[src/rtl/mem_arbiter.sv]
`default_nettype none
// ============================================================================
// Module  : mem_arbiter
// Purpose : Transaction-based icache/dcache arbiter for a single RAM port.
//           Dcache has priority; a long-waiting icache overrides it.
//           Define ARB_PERF_EN to add word and override counters.
// Revision: 1.0
// ============================================================================
module mem_arbiter #(
    parameter int WORD_W     = 32,
    parameter int MAX_BURST  = 2,
    parameter int STARVE_LIM = 8
) (
    input  logic              CLK,
    input  logic              nRST,
    input  logic              iREN,
    input  logic [WORD_W-1:0] iaddr,
    output logic              iwait,
    output logic [WORD_W-1:0] iload,
    input  logic              dREN,
    input  logic              dWEN,
    input  logic [WORD_W-1:0] daddr,
    input  logic [WORD_W-1:0] dstore,
    output logic              dwait,
    output logic [WORD_W-1:0] dload,
    output logic              ramREN,
    output logic              ramWEN,
    output logic [WORD_W-1:0] ramaddr,
    output logic [WORD_W-1:0] ramstore,
    input  logic [WORD_W-1:0] ramload,
`ifdef ARB_PERF_EN
    output logic [31:0]       icnt,
    output logic [31:0]       dcnt,
    output logic [31:0]       scnt,
`endif
    input  logic [1:0]        ramstate
);

    localparam int BW = (MAX_BURST > 1) ? $clog2(MAX_BURST) : 1;
    localparam int SW = $clog2(STARVE_LIM + 1);
    localparam logic [1:0]    c_RS_ACCESS  = 2'd2;
    localparam logic [BW-1:0] c_BURST_LAST = BW'(MAX_BURST - 1);
    localparam logic [SW-1:0] c_STARVE_LIM = SW'(STARVE_LIM);

    typedef enum logic [1:0] {
        IDLE = 2'd0,
        IGNT = 2'd1,
        DGNT = 2'd2
    } state_t;

    state_t          state_q, state_d;
    logic [BW-1:0]   burst_q, burst_d;
    logic [SW-1:0]   starve_q, starve_d;

    logic w_dreq, w_gnt_i, w_gnt_d, w_strobe, w_done, w_req, w_override;

    assign w_dreq     = dREN | dWEN;
    assign w_gnt_i    = (state_q == IGNT);
    assign w_gnt_d    = (state_q == DGNT);
    assign w_strobe   = (w_gnt_i & iREN) | (w_gnt_d & w_dreq);
    assign w_done     = w_strobe && (ramstate == c_RS_ACCESS);
    assign w_req      = w_gnt_i ? iREN : w_dreq;
    assign w_override = (state_q == IDLE) && w_dreq && iREN && (starve_q >= c_STARVE_LIM);

    // RAM side forwards the granted requester; ERROR never completes a word.
    always_comb begin
        ramREN   = 1'b0;
        ramWEN   = 1'b0;
        ramaddr  = '0;
        ramstore = '0;
        iwait    = 1'b1;
        iload    = '0;
        dwait    = 1'b1;
        dload    = '0;
        if (w_gnt_i) begin
            ramREN  = iREN;
            ramaddr = iaddr;
            if (w_done) begin
                iwait = 1'b0;
                iload = ramload;
            end
        end else if (w_gnt_d) begin
            ramREN   = dREN;
            ramWEN   = dWEN;
            ramaddr  = daddr;
            ramstore = dstore;
            if (w_done) begin
                dwait = 1'b0;
                dload = ramload;
            end
        end
    end

    always_comb begin
        state_d  = state_q;
        burst_d  = burst_q;
        starve_d = starve_q;
        case (state_q)
            IDLE: begin
                if (w_dreq && (starve_q < c_STARVE_LIM)) begin
                    state_d = DGNT;
                end else if (iREN) begin
                    state_d = IGNT;
                end
            end
            IGNT, DGNT: begin
                if (!w_req || (w_done && (burst_q == c_BURST_LAST))) begin
                    state_d = IDLE;
                    burst_d = '0;
                end else if (w_done) begin
                    burst_d = burst_q + BW'(1);
                end
            end
            default: begin
                state_d = IDLE;
                burst_d = '0;
            end
        endcase
        if (!iREN || (state_d == IGNT)) begin
            starve_d = '0;
        end else if ((state_q != IGNT) && (starve_q < c_STARVE_LIM)) begin
            starve_d = starve_q + SW'(1);
        end
    end

    always_ff @(posedge CLK) begin
        if (nRST) begin
            state_q  <= IDLE;
            burst_q  <= '0;
            starve_q <= '0;
`ifdef ARB_PERF_EN
            icnt     <= '0;
            dcnt     <= '0;
            scnt     <= '0;
`endif
        end else begin
            state_q  <= state_d;
            burst_q  <= burst_d;
            starve_q <= starve_d;
`ifdef ARB_PERF_EN
            if (w_done && w_gnt_i) icnt <= icnt + 32'd1;
            if (w_done && w_gnt_d) dcnt <= dcnt + 32'd1;
            if (w_override)        scnt <= scnt + 32'd1;
`endif
        end
    end

endmodule
`default_nettype wire

[config.mk]
export PLATFORM = asap7
export DESIGN_NAME = mem_arbiter
export DESIGN_NICKNAME = d
export VERILOG_FILES = /design/src/rtl/mem_arbiter.sv
export SDC_FILE = /design/constraint.sdc
export NUM_CORES = 1
export LEC_CHECK = 0
export BUFFER_PORTS_ARGS = -buffer_cell BUFx2_ASAP7_75t_R
export CORE_UTILIZATION = 34
export CORNER = TC
export DETAILED_ROUTE_END_ITERATION = 6
export PLACE_DENSITY = 0.92
export SLEW_MARGIN = 15
export SYNTH_ARGS = -nofsm -noshare
export SYNTH_HDL_FRONTEND = slang
export SYNTH_SLANG_ARGS = --single-unit
export TNS_END_PERCENT = 5
[constraint.sdc]
# times in ps, capacitances in fF
create_clock -name CLK -period 370 [get_ports CLK]
set_input_delay 55.5 -clock CLK [delete_from_list [all_inputs] [get_ports CLK]]
set_output_delay 55.5 -clock CLK [all_outputs]
set_load 3 [all_outputs]
* Yosys cells after proc, flatten, opt, wreduce, memory -nomap -nowiden
Cells that the tools add are included.
** Cells by class
- $add $sub $neg :: 2
- $lt $le $gt $ge :: 1
- Equality and inequality tests :: 6
- Muxes and demuxes :: 24
- Bitwise logic cells :: 5
- Reductions and logical operators :: 12
** Operators by type and width (number)
- 32-bit two-way mux :: 8
- 1-bit two-way mux :: 11
- 2-bit two-way mux :: 3
- 4-bit by 1-bit adder with 4-bit output (second input constant) :: 1
- 2-bit by 1-bit equality test with 1-bit output (second input constant) :: 2
- 2-bit equality test (second input constant) :: 2
- 1-bit logical AND :: 4
- 4-bit < comparator (second input constant) :: 1
- 2-bit one-hot mux with 2 select lines :: 1
- 2-bit OR reduction :: 2
- 3-bit != test (second input constant) :: 1
- 1-bit bitwise AND :: 2
- 1-bit zero test :: 2
- 2-bit zero test :: 1
- 1-bit logical OR :: 2
- 2-bit by 1-bit != test with 1-bit output (second input constant) :: 1
- 1-bit bitwise OR :: 2
- 1-bit one-hot mux with 2 select lines :: 1
- 2-bit AND reduction :: 1
- 1-bit adder (second input constant) :: 1
- 1-bit inverter :: 1
** Storage, ports and cells
- Register bits after elaboration :: 7
- Input bits :: 135
- Output and inout port bits :: 132
- Word-level logic and storage cells :: 53

* Depth between registers and ports, before layout
Gate-level depths: netlist of run 1.
- Word-level depth :: 11
- Mapped depth :: 6
- Gate-level depth less buffers :: 4

* Worst setup path before layout of run 1
Ideal clock, no wire load.
- Path type :: reg2out
- From :: register state_q[1]
- To :: output port iload[22]
- Arrival :: 195.6 ps
- Data required time :: 314.5 ps
- Slack :: 118.9 ps
- Cell stages (with the launch flop) :: 7
- Path buffers :: 2
- Cell sequence :: DFFHQNx1 > BUFx6f > AND2x2 > NAND2x1 > NOR2x1 > BUFx3 > AND2x2
** On the way
- Word-level cells in the longest chain between the ends :: 6
- Elaborated cells on any way between the ends :: 8
- Those cells by class :: eq/ne: 2; mux: 2; bitwise: 3; reduce/logical: 1
** RTL lines
- from (decl) :: line 51 : state_t state_q, state_d;
- from (signal assigned) :: line 137 : state_q <= state_d;
- 2-bit by 1-bit equality test with 1-bit output / 2-bit equality test (equally long branches) :: line 58, 59
- 1-bit bitwise AND :: line 60 : assign w_strobe = (w_gnt_i & iREN) | (w_gnt_d & w_dreq);
- 1-bit bitwise OR :: line 60
- 1-bit logical AND :: line 61 : assign w_done = w_strobe && (ramstate == c_RS_ACCESS);
- 32-bit two-way mux :: line 78 : if (w_done) begin
- 32-bit two-way mux (*) :: line 75 : if (w_gnt_i) begin
- to (decl) :: line 19 : output logic [WORD_W-1:0] iload,
Every way passes the cells marked *; elsewhere a longest branch is shown, timed or not.

* Worst setup path in the final report of run 1
- From :: register state_q[1]
- To :: output port dload[11]
** On the way
- Word-level cells in the longest chain between the ends :: 7
- Elaborated cells on any way between the ends :: 9
- Those cells by class :: eq/ne: 2; mux: 3; bitwise: 3; reduce/logical: 1
** RTL lines
- 2-bit by 1-bit equality test with 1-bit output / 2-bit equality test (equally long branches) :: line 58, 59
- 1-bit bitwise AND :: line 60
- 1-bit bitwise OR :: line 60
- 1-bit logical AND :: line 61
- 32-bit two-way mux :: line 87 : if (w_done) begin
- 32-bit two-way mux :: line 82 : end else if (w_gnt_d) begin
- 32-bit two-way mux (*) :: line 75
- to (decl) :: line 25 : output logic [WORD_W-1:0] dload,
Marks and branches as above.

==> results.toml, run 1 <==
[clock_network]
clk-insertion-delay-late_ps = 37
cts-root-to-sink-buffers = 2
number_of_cells_upsized_or_downsized_after_cts = 0
root_buffer = "BUFx2"
tritoncts_num_sinks = 7
postCtsHoldBufs = 0
tritoncts_clock_tree = "done"
worst_setup_hold_path_clk_slew_ps = 16
cts_htree_levels = 1
cts_setup_buffers = 0
cts_made_buffers = 3

[layout]
post_route_cells_drive_above_1_share = 0.7707
fillCellCount = 314
fin_cells = 514
num_antenna_cells = 0
area_delta_synth_final_pct = 93.22
final_nets = 594

[critical_path]
worst_ep_required_time_ps = 315
critical_path.endpoint_type = "output pin"
cp_cell_sequence = "INVx3 -> AND4x2 -> AND2x2 -> BUFx2"
timing.critical_path.fanout_max = 33
timing.critical_path.arrival_ps = 295
worstSetupStartpointType = "register"
worst-setup-path-type = "register to output pin"
slowest_stage_cell_on_the_critical_path = "AND4x2"
max_stage_delay_ps = 83

[timing]
drv_slew = 0
final_hold_viol_count = 0
timing.clock.skew_ps = 2.229
worst_slew_margin_rel = 0.6472
max_freq_mhz = 2851
worst_margin_pin_slew_ps = 112.9
finalSetupTns_ps = 0
grt_setup_unrepaired = "no"
layout_min_cycle_time_ps = 350.8
final_number_of_setup_violating_endpoints = 0
post-route-period-util = 0.9480

[logic_synthesis]
most_frequent_cell_after_synthesis = "AND2x2"
syn-instance-count = 206
synth_area_leader = "AND2x2"
synth_commonest_cells = "AND2x2, AND3x1, AO22x1"
ys_ff_latch = 7
synthArstFlopShare = 0
synth_seq_area_share = 0.09689
synthDominantCellAreaShare = 0.2907
postSynthNetCount = 341
synth_area_sq_um = 21.07
yosys_most_used_dff = "DFFHQNx1"
ys_warn_count = 1
post_synth_num_cell_types = 22
syn_avg_cell_area_sq_um = 0.1023
synth.area.top_cells = "AND2x2, AO22x1, AND3x1, DFFHQNx1, BUFx2"

[route]
antenna_left = 0
via_per_inst = 6.060
routed-via-count = 3115
dr.first_iter.drc_count = 84
route.detailed.drc = 0
wl_per_cell_um = 1.990
routed_wirelength_um = 1023
iteration_count_of_the_initial_detailed_routing_pass = 4

[placed_design]
numPlacedInstances = 510
finalWeightedCongestion = 0.6110
dp_hpwl_um = 916.9
place.port_buffers = 266

[die]
rows = 28
dieHeight_um = 9.871
coreArea_sq_um = 59.19
die_x_um = 9.871
initial_util = 0.3559
die_outline_area_sq_um = 97.44
top_level_ports = 267

[pwr]
maximum_resistive_drop_on_vdd_mv = 0.9170
p_per_area_mw_per_mm2 = 3314
power.static_leakage_nw = 44.41

[grt]
first_global_vias = 2977
grt_first_pass_wirelength_um = 1520
grt_start_max_net_pins = 38
overflow = 0
overall_global_routing_usage = 0.1203

[hold_path]
hp-class = "input pin to register"

[outcome]
run_status = "complete, no violations"

[flow_run]
max_cap_violations = 0
## worst max-delay path, delay by kind of cell, from the launching register on
family,cells,cell delay (ps)
flip-flops,1,77
buffers and inverters,2,52
AND/OR/NAND/NOR,2,121
## metal layers
layer	up-vias	track usage	routed length, um
M6	0	0	0
M3	346	0.2091	403
M4	128	0.08557	202
M7	-	0	0
M1	1218	-	-
M5	0	0.06934	106
M2	1423	0.2331	311
## sequential cells by signal, summed over array words and instances, names as in the netlist
name      cells
burst_q       1
state_q       2
starve_q      4
## cell usage in the layout, fill, tap and decap left out, drive strengths merged
cell / n
AND2: 70
AND3: 37
AND4: 3
AO21: 3
AO22: 33
AOI221: 1
BUF: 273
DFFHQN: 7
INV: 11
NAND2: 7
NAND3: 1
NOR2: 1
OA21: 4
OA211: 2
OAI21: 2
OR2: 1
OR5: 1
XNOR2: 1
## through the flow
step,total power [mW],util,setup slack [ps],hold WS [ps],cell area (sq um)
final,0.1349,0.6877,19.24,29.96,40.71
after global routing,0.1393,0.6877,9.032,30.16,40.71
after CTS,0.1352,0.6877,22.64,30.73,40.71
after detailed placement,0.1163,0.6828,59.41,60.66,40.42
after global placement,0.1151,0.6828,65.44,60.33,40.42
after floorplan,0.07358,-,118.9,53.61,21.07
## where the power goes
part,total [mW],internal [mW],switching (mW)
clock network,0.0193,0.0109,0.00846
logic,0.0906,0.0467,0.0439
registers,0.0250,0.0236,0.00134
total,0.135,0.0812,0.0537
## logic make-up (layout without fill, tap and decap cells)
logic type / after synthesis / after routing / share of synthesized area
and+or+nand+nor: 121 / 121 / 0.5100
buffers and inverters: 32 / 284 / 0.1163
AOI/OAI and AO/OA: 45 / 45 / 0.2692
DFF: 7 / 7 / 0.09689
xor gates and xnor gates: 1 / 1 / 0.007612
## final timing paths
check	depth (start not counted)	start	slack, ps	endpoint
max	4	state_q[1]	19	dload[11]
min	2	nRST	30	burst_q
max reg2reg	5	state_q[1]	111	starve_q[1]
min reg2reg	1	burst_q	61	burst_q
## layout make-up
type                    count  area (sq um)  share of cell area
repair buffers            269         19.65              0.4828
multi-input cells         167         16.58              0.4072
clock buffers               4        0.2916            0.007163
well taps                  56         1.633             0.04011
flip-flops and latches      7         2.041             0.05014
inverters                  11        0.5103             0.01254
Power figures use the tool's default switching activity.
==> inputs of run 2 (changes only) <==
--- a/config.mk
+++ b/config.mk
@@ -5,11 +5,12 @@
 export SDC_FILE = /design/constraint.sdc
 export NUM_CORES = 1
 export LEC_CHECK = 0
-export BUFFER_PORTS_ARGS = -buffer_cell BUFx2_ASAP7_75t_R
-export CORE_UTILIZATION = 34
+export CORE_UTILIZATION = 40
 export CORNER = TC
 export DETAILED_ROUTE_END_ITERATION = 6
-export PLACE_DENSITY = 0.92
+export DONT_BUFFER_PORTS = 1
+export GPL_TIMING_DRIVEN = 0
+export PLACE_DENSITY = 0.59
 export SLEW_MARGIN = 15
 export SYNTH_ARGS = -nofsm -noshare
 export SYNTH_HDL_FRONTEND = slang
==> run 2 against run 1 <==
Compared with the run above: maximum frequency grew 11%; combinational power shrank 43%; non-clock buffer count shrank 248; final area shrank 44%; wire length shrank 25%; clock power is essentially flat; sequential power shrank 2%; clock skew shrank 0.30 ps; hold slack lost 17 ps; register-to-register slack gained 56 ps; critical path type unchanged; largest power group unchanged.
==> results.toml, run 2 (same netlist as run 1, synthesis figures left out) <==
[placed_design]
finalWeightedCongestion = 0.5643
placement.setup.worst_slack_ps = 97.39
place.port_buffers = 0
dp_hpwl_um = 695.4

[clock_network]
worst_setup_hold_path_clk_slew_ps = 15
number_of_cells_upsized_or_downsized_after_cts = 0
tritoncts_clock_tree = "done"
tritoncts_num_sinks = 7
cts-root-to-sink-buffers = 2
clk-insertion-delay-late_ps = 37
cts_setup_buffers = 0
root_buffer = "BUFx2"
cts_htree_levels = 1
cts_made_buffers = 3
postCtsHoldBufs = 0

[layout]
mostFrequentLayoutCell = "AND2x2"
area_delta_synth_final_pct = 8.582
fillCellCount = 260
layout_top_registers = "starve_q: 4 flops, state_q: 2 flops, burst_q: 1 flops"
final_nets = 346
area_of_the_multi_input_gates_sq_um = 16.58
mostFrequentLayoutCells = "AND2x2, AND3x1, AO22x1, BUFx2, INVx1"
largest-register = "starve_q"
flip_flop_count_of_the_largest_register_all_copies_and_words_added = 4
num_antenna_cells = 0
post_route_cells_drive_above_1_share = 0.5000
post-route-util = 0.4537
combined_flip_flop_and_latch_cell_area_sq_um = 2.041

[route]
routed-via-count = 2058
m4_length_um = 181
iteration_count_of_the_initial_detailed_routing_pass = 2
dr.first_iter.drc_count = 54
wirelength_m2_um = 212
routed-wl-m3_um = 247
route.detailed.drc = 0
wl_per_cell_um = 2.924
routed_wirelength_um = 766
via_per_inst = 7.855
antenna_left = 0

[timing]
final_hold_viol_count = 0
layout_min_cycle_time_ps = 316.0
final_number_of_setup_violating_endpoints = 0
worst_margin_pin_slew_ps = 54.11
timing.clock.skew_ps = 1.924
worst_slew_margin_rel = 0.8309
max_freq_mhz = 3165
grt_setup_unrepaired = "no"
drv_slew = 0
timing.final.ws_setup_ps = 54.00
finalSetupTns_ps = 0
post-route-period-util = 0.8541

[die]
die_outline_area_sq_um = 85.69
rows = 26
initial_util = 0.4179
die_x_um = 9.257
dieHeight_um = 9.257
top_level_ports = 267
coreArea_sq_um = 50.42

[critical_path]
worst-setup-path-type = "register to output pin"
worst_ep_required_time_ps = 315
r2r_startpoint = "state_q[0]"
crit_path_end = "iload[9]"
cp_cell_sequence = "INVx1 -> NAND2x1 -> NOR2x1 -> BUFx3 -> AND2x2"
levels_on_crit_path = 5
worstSetupStartpoint = "state_q[0]"
timing.critical_path.fanout_max = 10
reg2reg_to = "starve_q[2]"
timing.critical_path.arrival_ps = 261
regToRegSetupSlack_ps = 167
slowest_stage_cell_on_the_critical_path = "DFFHQNx1"
crit_family = "simple AND/OR/NAND/NOR gates"
cp.buffers_inverters = 2
worstSetupStartpointType = "register"
critical_path.endpoint_type = "output pin"
max_stage_delay_ps = 71
worst_r2r_path_depth = 4

[pwr]
p_per_area_mw_per_mm2 = 4189
design_power_total_uw = 95.83
power.static_leakage_nw = 23.04
maximum_resistive_drop_on_vdd_mv = 0.7948

[grt]
grt_start_max_net_pins = 11
overall_global_routing_usage = 0.09773
first_global_vias = 2132
grt_first_pass_wirelength_um = 1072
overflow = 0

[outcome]
run_status = "complete, no violations"

[flow_run]
max_cap_violations = 0

[hold_path]
hp-class = "input pin to register"
run 2: cell count changes in the layout (fill, tap and decap cells not counted):
cell and change:
BUFx2 -253, BUFx6f +5
run 2: worst reg2reg max path, delay by kind of cell (launching register included):
family	cells	stage delay (ps)
buf+inv	1	27
flops	1	71
simple gates	3	103
run 2: power breakdown:
| group | switching (mW) | internal [mW] |
|---|---|---|
| clock | 0.00860 | 0.0109 |
| sequential | 0.000755 | 0.0236 |
| combinational | 0.0334 | 0.0186 |
| total | 0.0427 | 0.0531 |
run 2: layout make-up:
| class | count | share of cell area |
|---|---|---|
| inverters | 11 | 0.02231 |
| plain buffers | 21 | 0.08477 |
| well taps | 52 | 0.06628 |
| clock buffers | 4 | 0.01275 |
| flip-flops and latches | 7 | 0.08923 |
| multi-input cells | 167 | 0.7247 |
run 2: per-stage QoR:
step / std cells / cell area [sq um] / hold WS [ps]
3_3_place_gp: 258 / 22.58 / 54.09
2_1_floorplan: 206 / 21.07 / 53.61
3_5_place_dp: 258 / 22.58 / 55.19
6_report: 262 / 22.88 / 12.83
4_1_cts: 262 / 22.88 / 12.13
5_1_grt: 262 / 22.88 / 11.56
run 2: how the worst min path moves through the flow:
| stage | from | endpoint | slack (ps) | depth (start not counted) |
|---|---|---|---|---|
| 2_1_floorplan | nRST | burst_q | 54 | 1 |
| 5_1_grt | nRST | burst_q | 12 | 1 |
| 4_1_cts | nRST | burst_q | 12 | 1 |
| 3_5_place_dp | nRST | burst_q | 55 | 1 |
| 6_report | nRST | burst_q | 13 | 1 |
| 3_3_place_gp | nRST | burst_q | 54 | 1 |
run 2: per-layer routing:
metal,global-route usage,vias up,part of all wire
M7,0,-,0
M6,0,2,0
M5,0.09517,2,0.16
M4,0.1015,133,0.24
M3,0.1368,309,0.32
M2,0.1658,890,0.28
M1,-,722,-
==> inputs of run 3 (changes only) <==
--- a/config.mk
+++ b/config.mk
@@ -5,12 +5,13 @@
 export SDC_FILE = /design/constraint.sdc
 export NUM_CORES = 1
 export LEC_CHECK = 0
-export CORE_UTILIZATION = 40
+export CORE_AREA = 1 1 8.2 8.4
 export CORNER = TC
 export DETAILED_ROUTE_END_ITERATION = 6
+export DIE_AREA = 0 0 9.2 9.4
 export DONT_BUFFER_PORTS = 1
 export GPL_TIMING_DRIVEN = 0
-export PLACE_DENSITY = 0.59
+export PLACE_DENSITY = 0.6
 export SLEW_MARGIN = 15
 export SYNTH_ARGS = -nofsm -noshare
 export SYNTH_HDL_FRONTEND = slang
==> run 3 against run 2 <==
Compared with the run above: register-to-register slack got worse by 2 ps; largest power group unchanged; critical path type unchanged; largest cell class unchanged; sequential power barely moved; die area rose by 0.92%; total power barely moved; non-clock buffer count did not move.
==> results.toml, run 3 (same netlist as run 1, synthesis figures left out) <==
[grt]
grt_start_max_net_pins = 11
first_global_vias = 2094
overall_global_routing_usage = 0.09308
grt_first_pass_wirelength_um = 1031
overflow = 0

[route]
routed_wirelength_um = 729
routed-via-count = 2071
iteration_count_of_the_initial_detailed_routing_pass = 4
dr.first_iter.drc_count = 13
via_per_inst = 7.845
route.detailed.drc = 0
antenna_left = 0
wl_per_cell_um = 2.761

[layout]
mostFrequentLayoutCells = "AND2x2, AND3x1, AO22x1, BUFx2, INVx1"
finish.instance_area_sq_um = 22.93
final_nets = 346
num_antenna_cells = 0
mostFrequentLayoutCell = "AND2x2"
flip_flop_count_of_the_largest_register_all_copies_and_words_added = 4
area_delta_synth_final_pct = 8.858
fin_cells = 264
fillCellCount = 273
post-route-util = 0.4414
largest-register = "starve_q"
layout_top_registers = "starve_q: 4 flops, state_q: 2 flops, burst_q: 1 flops"
post_route_cells_drive_above_1_share = 0.5000

[outcome]
run_status = "complete, no violations"

[die]
initial_util = 0.4054
die_outline_area_sq_um = 86.48
dieHeight_um = 9.400
rows = 27
top_level_ports = 267
coreArea_sq_um = 51.96
die_x_um = 9.200

[clock_network]
root_buffer = "BUFx2"
cts_setup_buffers = 0
cts-root-to-sink-buffers = 2
worst_setup_hold_path_clk_slew_ps = 15
number_of_cells_upsized_or_downsized_after_cts = 0
clk-insertion-delay-late_ps = 37
tritoncts_clock_tree = "done"
cts_made_buffers = 3
tritoncts_num_sinks = 7
postCtsHoldBufs = 0
cts_htree_levels = 1

[critical_path]
worst_r2r_path_depth = 4
critical_path.endpoint_type = "output pin"
worst_ep_required_time_ps = 315
timing.critical_path.fanout_max = 10
slowest_stage_cell_on_the_critical_path = "DFFHQNx1"
cp_cell_sequence = "INVx1 -> NAND2x1 -> NOR2x1 -> BUFx3 -> AND2x2"
cp.buffers_inverters = 2
crit_family = "simple AND/OR/NAND/NOR gates"
levels_on_crit_path = 5
timing.critical_path.arrival_ps = 259
worst-setup-path-type = "register to output pin"
max_stage_delay_ps = 71
worstSetupStartpointType = "register"

[pwr]
power.static_leakage_nw = 23.04
switching_share = 0.4455
switchingPower_uw = 42.69
power_frac_comb = 0.545
maximum_resistive_drop_on_vdd_mv = 0.7906
sequential_fraction_of_design_power = 0.254
p_clk_frac = 0.201
p_per_area_mw_per_mm2 = 4178
cell_internal_pwr_uw = 53.11

[timing]
timing.clock.skew_ps = 1.750
post-route-period-util = 0.8509
worst_slew_margin_rel = 0.8293
worst_margin_pin_slew_ps = 54.63
final_number_of_setup_violating_endpoints = 0
layout_min_cycle_time_ps = 314.8
max_freq_mhz = 3176
drv_slew = 0
finalSetupTns_ps = 0
grt_setup_unrepaired = "no"
final_hold_viol_count = 0

[flow_run]
max_cap_violations = 0

[placed_design]
post_dp_cell_area_sq_um = 22.64
numPlacedInstances = 260
dp_hpwl_um = 667.3
finalWeightedCongestion = 0.5759
place.port_buffers = 0

[hold_path]
worstHoldPathCells = 1
hp-class = "input pin to register"
[run 3: cell counts in the layout (fill, tap and decap cells not counted)]
Identical to the previous run, type by type.
[run 3: final timing paths]
| check | start | slack (ps) | to |
|---|---|---|---|
| setup / recovery | state_q[0] | 55 | iload[10] |
| hold / removal | nRST | 13 | burst_q |
| setup reg to reg | state_q[0] | 165 | starve_q[2] |
| hold reg to reg | burst_q | 61 | burst_q |
[run 3: power groups by stage]
stage	clock network, mW	logic (mW)	registers, mW
finish	0.0192	0.0522	0.0244
global route	0.0203	0.0540	0.0244
CTS	0.0195	0.0525	0.0244
detailed placement	0	0.0524	0.0251
global placement	0	0.0525	0.0251
floorplan	0	0.0486	0.0250
[run 3: final cells by class]
type / count / area (sq um) / share of cell area
Buffer: 21 / 1.939 / 0.08455
Clock buffer: 4 / 0.2916 / 0.01271
Inverter: 11 / 0.5103 / 0.02225
Multi-Input combinational cell: 167 / 16.58 / 0.7228
Sequential cell: 7 / 2.041 / 0.08900
Tap cell: 54 / 1.575 / 0.06866
[run 3: stage by stage]
step                power, mW  setup slack, ps  hold slack (ps)
finish                0.09583            55.16            13.31
global route          0.09873            40.13            11.38
CTS                   0.09641            53.16            12.28
detailed placement    0.07746            97.25            54.42
global placement      0.07759            97.47            54.19
floorplan             0.07358            118.9            53.61
[run 3: metal layers]
metal | routed length, um | track usage
M2 | 211 | 0.1667
M3 | 244 | 0.1403
M4 | 162 | 0.08430
M5 | 110 | 0.07914
M6 | 0 | 0
M7 | 0 | 0
